$ cat src/rtl/robo_motion_sequencer.sv
// Motion sequencer for the wall-following decision core: sensor debounce, decide strobe,
// timed motor drive windows, fault latch and completed-move counter.
module robo_motion_sequencer #(
    parameter int unsigned DebCycles  = 4,
    parameter int unsigned AdvCycles  = 16,
    parameter int unsigned TurnCycles = 32,
    parameter int unsigned CntW       = 8
) (
    input  logic            clk_i,
    input  logic            rst_ni,
    input  logic            enable_i,
    input  logic            head_raw_i,
    input  logic            left_raw_i,
    input  logic            avancar_i,
    input  logic            girar_i,
    output logic            head_o,
    output logic            left_o,
    output logic            decide_o,
    output logic [1:0]      motor_l_o,
    output logic [1:0]      motor_r_o,
    output logic            busy_o,
    output logic            fault_o,
    output logic [CntW-1:0] moves_o
);

    localparam int unsigned DebW = $clog2(DebCycles + 1);

    localparam logic [1:0] MotStop = 2'b00;
    localparam logic [1:0] MotFwd  = 2'b01;
    localparam logic [1:0] MotRev  = 2'b10;

    typedef enum logic [2:0] {
        StIdle,
        StSettle,
        StDecide,
        StCapture,
        StAdvance,
        StTurn,
        StFault
    } state_e;

    state_e            state_q;
    logic [1:0]        raw_sens;
    logic [1:0]        filt_q;
    logic [DebW-1:0]   deb_cnt_q [2];
    logic              pending;
    logic [CntW-1:0]   dur_q;
    logic [CntW-1:0]   moves_q;
    logic [1:0]        motor_l_q, motor_r_q;
    logic              decide_q, busy_q, fault_q;

    assign raw_sens = {left_raw_i, head_raw_i};
    assign pending  = (deb_cnt_q[0] != '0) || (deb_cnt_q[1] != '0);

    // Index 0 is the head sensor, index 1 the left sensor.
    always_ff @(posedge clk_i or negedge rst_ni) begin
        if (!rst_ni) begin
            filt_q       <= '0;
            deb_cnt_q[0] <= '0;
            deb_cnt_q[1] <= '0;
        end else begin
            for (int i = 0; i < 2; i++) begin
                if (raw_sens[i] == filt_q[i]) begin
                    deb_cnt_q[i] <= '0;
                end else if (deb_cnt_q[i] == DebW'(DebCycles - 1)) begin
                    filt_q[i]    <= ~filt_q[i];
                    deb_cnt_q[i] <= '0;
                end else begin
                    deb_cnt_q[i] <= deb_cnt_q[i] + DebW'(1);
                end
            end
        end
    end

    always_ff @(posedge clk_i or negedge rst_ni) begin
        if (!rst_ni) begin
            state_q   <= StIdle;
            dur_q     <= '0;
            moves_q   <= '0;
            motor_l_q <= MotStop;
            motor_r_q <= MotStop;
            decide_q  <= 1'b0;
            busy_q    <= 1'b0;
            fault_q   <= 1'b0;
        end else begin
            decide_q <= 1'b0;
            // Dropping enable aborts everything except a latched fault; an aborted move is not counted.
            if (!enable_i && state_q != StFault) begin
                state_q   <= StIdle;
                motor_l_q <= MotStop;
                motor_r_q <= MotStop;
                busy_q    <= 1'b0;
            end else begin
                case (state_q)
                    StIdle: begin
                        state_q <= StSettle;
                        busy_q  <= 1'b1;
                    end
                    StSettle: begin
                        if (!pending) begin
                            state_q  <= StDecide;
                            decide_q <= 1'b1;
                        end
                    end
                    StDecide: state_q <= StCapture;
                    StCapture: begin
                        case ({avancar_i, girar_i})
                            2'b10: begin
                                state_q   <= StAdvance;
                                dur_q     <= CntW'(AdvCycles);
                                motor_l_q <= MotFwd;
                                motor_r_q <= MotFwd;
                            end
                            2'b01: begin
                                state_q   <= StTurn;
                                dur_q     <= CntW'(TurnCycles);
                                motor_l_q <= MotFwd;
                                motor_r_q <= MotRev;
                            end
                            default: begin
                                state_q <= StFault;
                                fault_q <= 1'b1;
                                busy_q  <= 1'b0;
                            end
                        endcase
                    end
                    StAdvance, StTurn: begin
                        if (dur_q == CntW'(1)) begin
                            state_q   <= StSettle;
                            motor_l_q <= MotStop;
                            motor_r_q <= MotStop;
                            moves_q   <= moves_q + CntW'(1);
                        end else begin
                            dur_q <= dur_q - CntW'(1);
                        end
                    end
                    StFault: begin
                        if (!enable_i) begin
                            state_q <= StIdle;
                            fault_q <= 1'b0;
                        end
                    end
                    default: state_q <= StIdle;
                endcase
            end
        end
    end

    assign head_o    = filt_q[0];
    assign left_o    = filt_q[1];
    assign decide_o  = decide_q;
    assign motor_l_o = motor_l_q;
    assign motor_r_o = motor_r_q;
    assign busy_o    = busy_q;
    assign fault_o   = fault_q;
    assign moves_o   = moves_q;

endmodule

$ cat config.mk
export PLATFORM = asap7
export DESIGN_NAME = robo_motion_sequencer
export DESIGN_NICKNAME = d
export VERILOG_FILES = /design/src/rtl/robo_motion_sequencer.sv
export SDC_FILE = /design/constraint.sdc
export NUM_CORES = 1
export LEC_CHECK = 0
export ABC_AREA = 1
export BUFFER_PORTS_ARGS = -buffer_cell BUFx2_ASAP7_75t_R
export CORE_MARGIN = 3
export CORE_UTILIZATION = 64
export CORNER = BC
export CTS_CLUSTER_DIAMETER = 25
export CTS_CLUSTER_SIZE = 8
export DETAILED_ROUTE_END_ITERATION = 8
export PLACE_DENSITY_LB_ADDON = 0.12
export SYNTH_ARGS = -nofsm -noshare
export SYNTH_HDL_FRONTEND = slang
export SYNTH_SLANG_ARGS = --single-unit
$ cat constraint.sdc
# times in ps, capacitances in fF
create_clock -name clk_i -period 300 [get_ports clk_i]
set_input_delay 45 -clock clk_i [delete_from_list [all_inputs] [get_ports clk_i]]
set_output_delay 45 -clock clk_i [all_outputs]
set_load 0.5 [all_outputs]
After elaboration in Yosys (flattened, before gate mapping)
Index checks and enable logic that the tools add are counted.
- input bits: 7
- flip-flop bits (word level): 34
- output and inout bits: 17
- bits in writable memories: 0
- bits in latches: 0
- memory bits (read-only): 0
- memories kept: 0
- logic and storage cells: 95
- bitwise logic cells: 5
- eq/ne operators: 24
- divide/modulo/power cells: 0
- reduce and logical (&&, ||, !) cells: 21
- $add $sub $neg: 4
- $mul: 0
- mux-type cells: 29
- order comparisons: 0
- shifts and indexed selects: 0
- operators by type and width (operator ; count):
    $pmux W8 S2 ; 2
    $mux W3 ; 8
    $ne A3 B3 Y1 const B ; 7
    $pmux W3 S6 ; 1
    $pmux W2 S2 ; 4
    $eq A3 B2 Y1 const B ; 4
    $reduce_and A3 Y1 ; 4
    $reduce_bool A3 Y1 ; 4
    $eq A3 B3 Y1 const B ; 3
    $add A8 B1 Y8 const B ; 1
    $eq A8 B1 Y1 const B ; 1
    $mux W2 ; 4
    $mux W8 ; 1
    $reduce_and A4 Y1 ; 2
    $sub A8 B1 Y8 const B ; 1
    $mux W1 ; 7
    $add A3 B1 Y3 const B ; 2
    $ne A2 B2 Y1 const B ; 3
    $reduce_and A2 Y1 ; 3
    $not A1 Y1 ; 5
    $ne A4 B4 Y1 const B ; 1
    $pmux W1 S2 ; 2
    $reduce_bool A2 Y1 ; 2
    $reduce_or A2 Y1 ; 2
    8 further kinds ; 9

Longest topological paths before layout
Gate-level depths: netlist of the first run.
- word-level depth: 5
- mapped depth: 8
- mapped depth without buffers: 8

Least setup slack after synthesis of the first run
OpenSTA, ideal clock, no wires.
- path type: flip-flop to flip-flop
- start point: register dur_q[0]
- end point: register moves_q[6], in the netlist moves_o[6]
- setup time: 14.7 ps
- setup slack: 115.1 ps
- cell stages (with the launch flop): 9
- arrival time: 170.2 ps
- buffers on the path: 1
- period minus slack after synthesis: 184.9 ps
- path through: DFFASRHQNx1 INVx1 NAND2x1 NOR2x1 NAND2x2 NOR2x1 BUFx6f NAND2x1 XOR2x2
- word-level cells in the longest chain between the ends: 2
- RTL lines (item ; line ; RTL):
    start, declared ; 47 ; logic [CntW-1:0] dur_q;
    start signal, assigned ; 110 ; dur_q <= CntW'(AdvCycles);
    start signal, assigned ; 116 ; dur_q <= CntW'(TurnCycles);
    start signal, assigned ; 134 ; dur_q <= dur_q - CntW'(1);
    $eq A8 B1 Y1 ; 128 ; if (dur_q == CntW'(1)) begin
    $reduce_and A3 Y1 (no source line) ; - ;
    end signal, assigned ; 132 ; moves_q <= moves_q + CntW'(1);
    end, declared ; 48 ; logic [CntW-1:0] moves_q;
No other way between the ends.
A chain may end at the register's enable or synchronous reset.

Worst setup path after layout of the first run
- start point: register dur_q[2]
- end point: register moves_q[6], in the netlist moves_o[6]
Same word-level chain as after synthesis.

==> results of run 1 <==
==> how the worst max path moves through the flow <==
stage          slack, ps    endpoint  startpoint  cells past startpoint
2_1_floorplan        115  moves_o[6]    dur_q[0]                      8
3_3_place_gp          92  moves_o[4]    dur_q[2]                      6
3_5_place_dp          88  moves_o[6]    dur_q[2]                      6
4_1_cts               84  moves_o[4]    dur_q[2]                      6
5_1_grt               76  moves_o[4]    dur_q[2]                      6
6_report              82  moves_o[6]    dur_q[2]                      6
==> placed cells by master (no fill, tap or decap), drive strengths merged <==
cell        n
AND2        8
AOI211      1
OA21        2
NAND3       5
DFFASRHQN  33
AO21       12
OAI21      25
OR4         3
OR2         2
NAND2      34
NOR2       29
TIEHI      33
INV        46
AOI21       7
AOI22       1
BUF        29
AND3        4
TIELO       1
XOR2       12
==> worst max-delay path: stages, from the launching register on <==
cell and delay (ps):
DFFASRHQNx1 64, NAND2x2 23, NOR2x2 19, NAND2x2 15, NOR2x1 35, NAND2x1 20, XOR2x2 27
==> registers in the layout, summed over array words and instances, names as in the netlist <==
register	flops
dur_q	8
moves_o	8
deb_cnt_q	6
state_q	3
filt_q	2
motor_r_o	2
busy_o	1
decide_o	1
fault_o	1
motor_l_o	1
==> logic make-up after synthesis <==
family,Yosys count,synth area share (%)
XOR/XNOR,12,6.29
flip-flops,33,40.6
AND/OR/NAND/NOR,85,26.7
buffers and inverters,51,8.90
AO/OA/AOI/OAI,48,17.2
other,2,0.284
==> through the flow <==
step / hold WS, ps / utilization, % / power [uW] / setup WS [ps]
final: 17.3 / 78.5 / 710 / 82.0
after floorplan: 28.1 / - / 574 / 115
after global placement: 38.1 / 77.0 / 613 / 91.8
after CTS: 18.6 / 78.5 / 714 / 83.7
after detailed placement: 39.5 / 77.0 / 617 / 87.5
after global routing: 16.1 / 78.5 / 740 / 76.0
==> power groups by stage <==
stage	clock network, uW	logic, uW	registers, uW
6_report	98.9	358	253
5_1_grt	105	378	257
4_1_cts	100	361	253
3_5_place_dp	0	360	257
3_3_place_gp	0	356	257
2_1_floorplan	0	330	244
==> layer usage <==
| metal | up-vias | routed length (um) |
|---|---|---|
| M4 | 24 | 45 |
| M3 | 86 | 248 |
| M1 | 778 | - |
| M5 | 2 | 25 |
| M7 | - | 0 |
| M6 | 0 | 0 |
| M2 | 1014 | 165 |
==> area by class of cell <==
cell class	instances	area share [%]
Clock buffer	7	1.74
Clock inverter	1	0.207
Inverter	45	5.68
Multi-Input combinational cell	145	44.0
Sequential cell	33	35.6
Tap cell	48	3.98
Tie cell	34	4.23
Timing Repair Buffer	22	4.56
==> metrics.csv, run 1 <==
metric,value,unit
status,"finished, final reports clean",
synth_cell_type_count,26,
cts.sinks,33,
first_iter_violations,83,
final_area,35.2,sq um
syn2layout_area_growth,14.1,%
yosysTopAreaCell,DFFASRHQNx1,
nets,293,
ios,24,
final_hold_viol_count,0,
dieArea,167,sq um
n_fill_cell,237,
antenna_cells,0,
syn_area,30.8,sq um
ys_warn_count,1,
power_density,20200,nW/um^2
worstPathArrival,243,ps
netlist_instances,231,
cts_buffer_depth,2,
async_reset_ff_share,100,%
vdd_drop_max,3.49,mV
core_area,44.8,sq um
track_usage,3.82,%
grt_pass1_vias,1885,
cts_root_buffer,BUFx2,
drtPass1Iterations,2,
htreeDepth,2,
synth_common_cells,"44 x INVx1, 33 x DFFASRHQNx1, 31 x NAND2x1",
synth_flop_cell,DFFASRHQNx1,
path_max_fanout,11,
cp-start-kind,flop,
ff2ff_setup_slack,82,ps
rows,24,
grt.overflow.total,0,
synth_seq_area_share,40.6,%
p_leak,0.0179,uW
post-cts-setup-buffers,0,
worst_r2r_endpoint,moves_o[6],
dp_cells,327,
drv_cap,0,
fin_tns_setup,0,ps
synth_top_area_share,40.6,%
grt_pass1_wl,827,um
gp_congestion,0.532,
cts_tree,built,
cts_buffers,5,
r2r_cells,6,
layoutNonFillerInstCount,335,
power.share.clock,13.9,%
worstSkewPairLatency,38,ps
die_h,12.9,um
final_layout_size_suffix_gt1_share,20.9,%
seqPwrFrac,35.7,%
slew_violations,0,
fmax,4590,MHz
endpoint_kind,flop,
avgSynthCellArea,0.133,sq um
min_path_type,input pin to asynchronous set/reset pin,
p_int,397,uW
power_frac_comb,50.4,%
regArea,12.5,sq um
use_m3,7.92,%
drc_errors,0,
synth_most_common_cell,INVx1,
path_class,flop to flop,
tightestPinTransition,110,ps
rsz0062_at_grt,false,
swShare,44.0,%
detail_route.wl_per_cell,1.44,um
fin_crit_sh,72.7,%
initial_core_util,68.8,%
top_usage_layer,M3,
multiInputGateArea,15.5,sq um
via_count,1904,
m4_usage,1.59,%
ys_ff_latch,33,
placed_area,34.5,sq um
setup_viol,0,
power_switching,312,uW
r2r_start,dur_q[2],
worst_ep_required_time,325,ps
die_w,12.9,um
skew,3.24,ps
post_cts_resized,0,
grt_util_m2,7.49,%
port-buffer-count,22,
clk_pin_slew_worst_paths,23,ps
ys_top_cells_by_area,"DFFASRHQNx1 41%, OAI21x1 9.5%, NAND2x1 8.8%",
grt_max_degree,34,
hold_buffers,0,
hpwl,401,um
antenna_left,0,
wl,484,um
vias_per_cell,5.68,
fin_crit,218,ps
slew_headroom,65.7,%
No activity file was read; power rests on OpenSTA's default activity.
==> inputs of run 2 (changes only) <==
- ABC_AREA: 1 -> 0
- CORE_UTILIZATION: 64 -> 53
- clock period: 300 -> 177 ps (I/O delays scaled with it)
==> run 2 against run 1 <==
- the flow now finishes with violations (negative setup slack)
- worst hold slack lost 11 ps
- flip-flop and latch count is the same
- synthesized cell count shrank 21%
- critical endpoint is now dur_q[4]
- largest cell class unchanged
==> metrics.csv, run 2 <==
metric,value,unit,change
status,"finished, violations left",,
violations,negative setup slack,,
final_hold_viol_count,0,,unchanged
synth_flop_cell,DFFASRHQNx1,,
wl,507,um,+4.8%
fmax,5530,MHz,+21%
yosysTopAreaCell,DFFASRHQNx1,,
cp-start-kind,flop,,
worstPathArrival,207,ps,-36 ps
crit_path_cell_trace,OR2x6 -> OR4x2 -> AOI22x1 -> AO32x1,,
r2r_cells,4,,-2
grt.overflow.total,0,,unchanged
ff2ff_setup_slack,-4,ps,-86 ps
drtPass1Iterations,2,,unchanged
grt_util_m2,8.29,%,+0.79 points
wl_m3,234,um,-5.6%
power_density,29600,nW/um^2,+47%
core_area,47.7,sq um,+6.6%
endpoint_kind,flop,,
antenna_cells,0,,unchanged
final_util,71.1,%,-7.4 points
final_cell_mix,"33 x DFFASRHQNx1, 33 x TIEHIx1, 29 x INVx1",,
hpwl,394,um,-1.7%
worstSkewPairLatency,40,ps,about the same
fin_tns_setup,-12.9,ps,-12.9 ps
nets,272,,-7.2%
r2r_start,state_q[1],,
tightestPinTransition,108,ps,-1.37 ps
rows,25,,+4.2%
critPathTopFamily,simple AND/OR/NAND/NOR gates,,
wl_m2,206,um,+25%
synth_most_common_cell,DFFASRHQNx1,,
slew_headroom,66.1,%,+0.43 points
detail_route.wl_per_cell,1.60,um,+11%
setup_viol,5,,+5
cp.depth,4,,-2
ys_top_cells_by_area,"DFFASRHQNx1 46%, INVx1 4.7%, AO21x1 4.2%",,
critPathCapture,dur_q[4],,
cts_root_buffer,BUFx2,,
cts_buffer_depth,2,,unchanged
vdd_drop_max,4.86,mV,+39%
die_h,13.1,um,+1.5%
syn_area,27.0,sq um,-12%
slew_violations,0,,unchanged
drv_cap,0,,unchanged
grt_pass1_wl,840,um,+1.6%
clk_pin_slew_worst_paths,27,ps,+5 ps
avgSynthCellArea,0.148,sq um,+11%
cts_tree,built,,
crit_buf_inv,0,,unchanged
cts_buffers,5,,unchanged
die_w,13.1,um,+1.5%
ios,24,,unchanged
fin_crit,181,ps,-37.2 ps
gp_congestion,0.538,,+1.1%
first_iter_violations,67,,-19%
synth_common_cells,"33 x DFFASRHQNx1, 29 x INVx1, 13 x AO21x1",,
crit_slowest_cell,DFFASRHQNx1,,
final_layout_size_suffix_gt1_share,38.3,%,+17 points
drc_errors,0,,unchanged
min_path_type,input pin to flop,,
netlist_instances,182,,-21%
vias_per_cell,5.97,,+5.1%
cts.sinks,33,,unchanged
path_max_fanout,8,,-3
ys_warn_count,1,,unchanged
synth_cell_type_count,34,,+31%
path_class,flop to flop,,
cpPeakStageDelay,55,ps,-9 ps
top_usage_layer,M2,,
grt_max_degree,34,,unchanged
dieArea,172,sq um,+3.0%
port-buffer-count,22,,unchanged
async_reset_ff_share,100,%,unchanged
htreeDepth,2,,unchanged
grt_pass1_vias,1719,,-8.8%
via_count,1887,,-0.89%
antenna_left,0,,unchanged
skew,3.50,ps,+0.265 ps
fin_crit_sh,102,%,+29 points
p_leak,0.0180,uW,+0.49%
initial_core_util,56.5,%,-12 points
track_usage,3.65,%,-0.17 points
worst_slack,-3.86,ps,-85.8 ps
critPathLaunch,state_q[1],,
syn2layout_area_growth,25.9,%,
use_m3,6.58,%,-1.3 points
m4_usage,1.73,%,+0.14 points
worst_ep_required_time,203,ps,-122 ps
n_fill_cell,262,,+11%
ys_ff_latch,33,,unchanged
worst_r2r_endpoint,dur_q[4],,
wl_m4,50,um,+11%
synth_seq_area_share,46.4,%,+5.8 points
rsz0062_at_grt,true,,
synth_top_area_share,46.4,%,+5.8 points
==> run 2: changes by cell type in the layout (fill, tap and decap cells not counted), moves of 5 or more <==
cell,previous run,this run
AOI21x1,7,0
OA21x2,2,9
OAI21x1,25,5
AO32x1,0,5
NOR2x1,26,5
INVx1,44,29
BUFx3,0,26
XNOR2x2,0,7
XOR2x2,11,3
NAND2x1,31,10
==> run 2: worst min-delay path by stage <==
stage | startpoint | endpoint | slack [ps] | cells past startpoint
4_1_cts | rst_ni | moves_o[3] | 2 | 1
3_3_place_gp | motor_l_o[0] | motor_l_o[0] | 38 | 1
6_report | left_raw_i | filt_q[1] | 6 | 3
5_1_grt | left_raw_i | filt_q[1] | 3 | 3
2_1_floorplan | rst_ni | busy_o | 10 | 0
3_5_place_dp | motor_r_o[1] | motor_r_o[1] | 39 | 1
==> run 2: layer usage <==
| layer | vias up | share of wire [%] |
|---|---|---|
| M7 | - | 0 |
| M6 | 0 | 0 |
| M5 | 0 | 3.2 |
| M4 | 22 | 9.9 |
| M3 | 84 | 46 |
| M2 | 1040 | 41 |
| M1 | 741 | - |
==> run 2: per-stage QoR <==
step                      std cells  instance area [sq um]  power, uW  hold WS (ps)  worst slack, ps
after CTS                       315                   33.8       1010          1.51            -2.91
after global routing            316                   33.9       1040          3.19            -8.20
after global placement          304                   32.9        833          38.3            -3.88
final                           316                   33.9       1010          6.36            -3.86
after floorplan                 214                   28.4        712          9.65            -9.46
after detailed placement        304                   32.9        836          38.9            -6.59
==> run 2: final cells by class <==
| cell class | count | area, sq um | area share [%] |
|---|---|---|---|
| inverter | 31 | 1.39 | 4.08 |
| tie | 34 | 1.49 | 4.38 |
| clock inverter | 3 | 0.262 | 0.773 |
| tap | 50 | 1.46 | 4.30 |
| clock buffer | 5 | 0.365 | 1.07 |
| sequential | 33 | 12.5 | 36.9 |
| multi-input combinational | 111 | 12.5 | 36.9 |
| timing repair buffer | 49 | 3.95 | 11.6 |
==> run 2: worst reg2reg max path, stage by stage (launching register included) <==
cell         delay, ps
DFFASRHQNx1         55
OR2x6               23
OR4x2               34
AOI22x1             31
AO32x1              25
==> run 2: logic make-up after synthesis <==
| kind of cell | share of synthesized area [%] |
|---|---|
| simple gates | 22.5 |
| buf+inv | 7.03 |
| other cells | 0.324 |
| xor+xnor | 7.25 |
| compound gates | 16.5 |
| flops | 46.4 |
==> run 2: timing repair <==
item                       in CTS  in global routing
setup endpoints to repair      13                 14
hold buffers                    0                  1
setup buffers                   3                  0
pin swaps                       7                  7
gates resized for setup         0                  1
hold endpoints to repair        0                  3
==> run 2: power by group <==
part,switching (uW),internal [uW],total (uW)
logic,217,267,484
registers,45.6,312,358
clock network,113,50.1,164
total,376,630,1010
==> inputs of run 3 (changes only) <==
- PLACE_DENSITY: default -> 0.83
- PLACE_DENSITY_LB_ADDON: 0.12 -> default
- SLEW_MARGIN: default -> 20
==> run 3 against run 2 <==
- the flow still finishes with violations (negative setup slack)
- largest cell class is now registers
- utilization down 0.15 points
- combinational power down 2%
- total power down 0.89%
- sequential share of layout area up 0.079 points
- worst hold slack worse by 1.3 ps
- final area down 0.21%
- highest routed layer unchanged
- clock skew down 0.62 ps
- sequential power about the same
- global-route usage about the same
- critical path depth unchanged
==> metrics.csv, run 3 (synthesis results as in run 2) <==
metric,value,unit,change
status,"finished, violations left",,
violations,negative setup slack,,
p_leak,0.0182,uW,+0.70%
post_cts_resized,0,,unchanged
swShare,34.9,%,-2.5 points
power_switching,348,uW,-7.6%
grt_pass1_wl,845,um,+0.60%
path_max_fanout,8,,unchanged
final_cell_mix,"33 x DFFASRHQNx1, 33 x TIEHIx1, 29 x INVx1",,
cts_buffers,5,,unchanged
die_w,13.1,um,unchanged
first_iter_violations,30,,-55%
track_usage,3.67,%,+0.024 points
initial_core_util,56.5,%,unchanged
power.share.clock,16.4,%,about the same
ios,24,,unchanged
hold_buffers,0,,unchanged
tightestPinTransition,104,ps,-4.48 ps
drv_cap,0,,unchanged
antenna_left,0,,unchanged
cts_root_buffer,BUFx2,,
vdd_drop_max,5.95,mV,+22%
drc_errors,0,,unchanged
vias_per_cell,6.06,,+1.4%
critPathTopFamily,simple AND/OR/NAND/NOR gates,,
setup_viol,7,,+2
seqPwrFrac,36.2,%,+0.6 points
gp_congestion,0.500,,-7.0%
cts_tree,built,,
worstSkewPairLatency,37,ps,-3 ps
rsz0062_at_grt,true,,
slew_headroom,67.5,%,+1.4 points
antenna_cells,0,,unchanged
final_layout_size_suffix_gt1_share,37.5,%,-0.85 points
total_power,997,uW,-0.89%
die_h,13.1,um,unchanged
fmax,5540,MHz,+0.19%
endpoint_kind,flop,,
n_fill_cell,257,,-1.9%
wl_m3,239,um,+2.1%
skew,2.88,ps,-0.622 ps
min_path_type,input pin to asynchronous set/reset pin,,
power_frac_comb,47.4,%,-0.8 points
p_int,649,uW,+3.1%
slew_violations,0,,unchanged
grt.overflow.total,0,,unchanged
crit_path_cell_trace,OR2x6 -> OR4x2 -> AOI22x1 -> AO32x1,,
cpPeakStageDelay,53,ps,-2 ps
drtPass1Iterations,4,,+2
worstPathArrival,204,ps,-3 ps
htreeDepth,2,,unchanged
rows,25,,unchanged
worst_ep_required_time,201,ps,-2 ps
final_hold_viol_count,0,,unchanged
fin_crit_sh,102,%,-0.19 points
crit_slowest_cell,DFFASRHQNx1,,
worst_slack,-3.52,ps,+0.343 ps
wl_m2,186,um,-9.7%
cp-start-kind,flop,,
path_class,flop to flop,,
core_area,47.7,sq um,unchanged
cts_buffer_depth,2,,unchanged
clk_pin_slew_worst_paths,21,ps,-7 ps
grt_pass1_vias,1746,,+1.6%
port-buffer-count,22,,unchanged
cts.sinks,33,,unchanged
hpwl,396,um,+0.41%
fin_crit,181,ps,-0.343 ps
syn2layout_area_growth,25.6,%,
power_density,29400,nW/um^2,-0.67%
wl_m4,75,um,+50%
pre_cts_slack,-5.08,ps,+1.51 ps
nets,272,,unchanged
grt_max_degree,34,,unchanged
detail_route.wl_per_cell,1.64,um,+2.2%
crit_buf_inv,0,,unchanged
via_count,1902,,+0.79%
dieArea,172,sq um,unchanged
wl,515,um,+1.6%
==> run 3: cell count changes in the layout (fill, tap and decap cells not counted) <==
cell    before  now
NOR2x2       1    0
BUFx12       0    1
INVx5        1    0
INVx3        1    0
INVx4        1    0
NOR2x1       5    6
BUFx3       26   27
BUFx2       28   27
==> run 3: per-layer routing <==
layer  part of all wire (%)  up-vias  GRT usage [%]
M7                        0        -              0
M6                        0        0              0
M5                      2.7        0           1.37
M4                       15       13           1.78
M3                       46      132           6.53
M2                       36     1018           8.26
M1                        -      739              -
==> run 3: what timing repair did <==
action / 4_1_cts / 5_1_grt
setup endpoints to repair: 15 / 15
pin swaps: 3 / 7
setup buffers: 3 / 3
==> run 3: worst paths after layout <==
check                             start      endpoint  slack [ps]  cells past startpoint
max                          state_q[1]      dur_q[4]          -4                      4
max in group asynchronous        rst_ni    state_q[1]         152                      1
min                              rst_ni    moves_o[2]           5                      1
min in group clk_i           head_raw_i     filt_q[0]          10                      3
min reg2reg                motor_l_o[0]  motor_l_o[0]          39                      1
max reg2reg                  state_q[1]      dur_q[4]          -4                      4
==> run 3: layout make-up <==
cell class                      count  area, sq um  share of cell area (%)
Clock buffer                        6        0.598                    1.76
Inverter                           31         1.39                    4.09
Multi-Input combinational cell    111         12.5                    36.8
Sequential cell                    33         12.5                    36.9
Tap cell                           50         1.46                    4.30
Tie cell                           34         1.49                    4.39
Timing Repair Buffer               49         3.97                    11.7
==> run 3: metrics by stage <==
step,hold WS [ps],area (sq um),util (%),TNS [ps],instances
floorplan,9.65,28.4,-,-48.9,214
global placement,38.5,32.7,68.6,-2.91,302
detailed placement,38.3,32.7,68.6,-13.9,302
CTS,5.92,33.6,70.4,-6.69,311
global route,6.33,33.9,70.9,-52.5,314
finish,5.07,33.9,70.9,-14.0,314
==> run 3: power groups by stage <==
stage | combinational [uW] | sequential [uW] | clock [uW]
2_1_floorplan | 329 | 383 | 0
3_3_place_gp | 447 | 368 | 0
3_5_place_dp | 452 | 369 | 0
4_1_cts | 473 | 360 | 165
5_1_grt | 495 | 365 | 174
6_report | 473 | 361 | 163
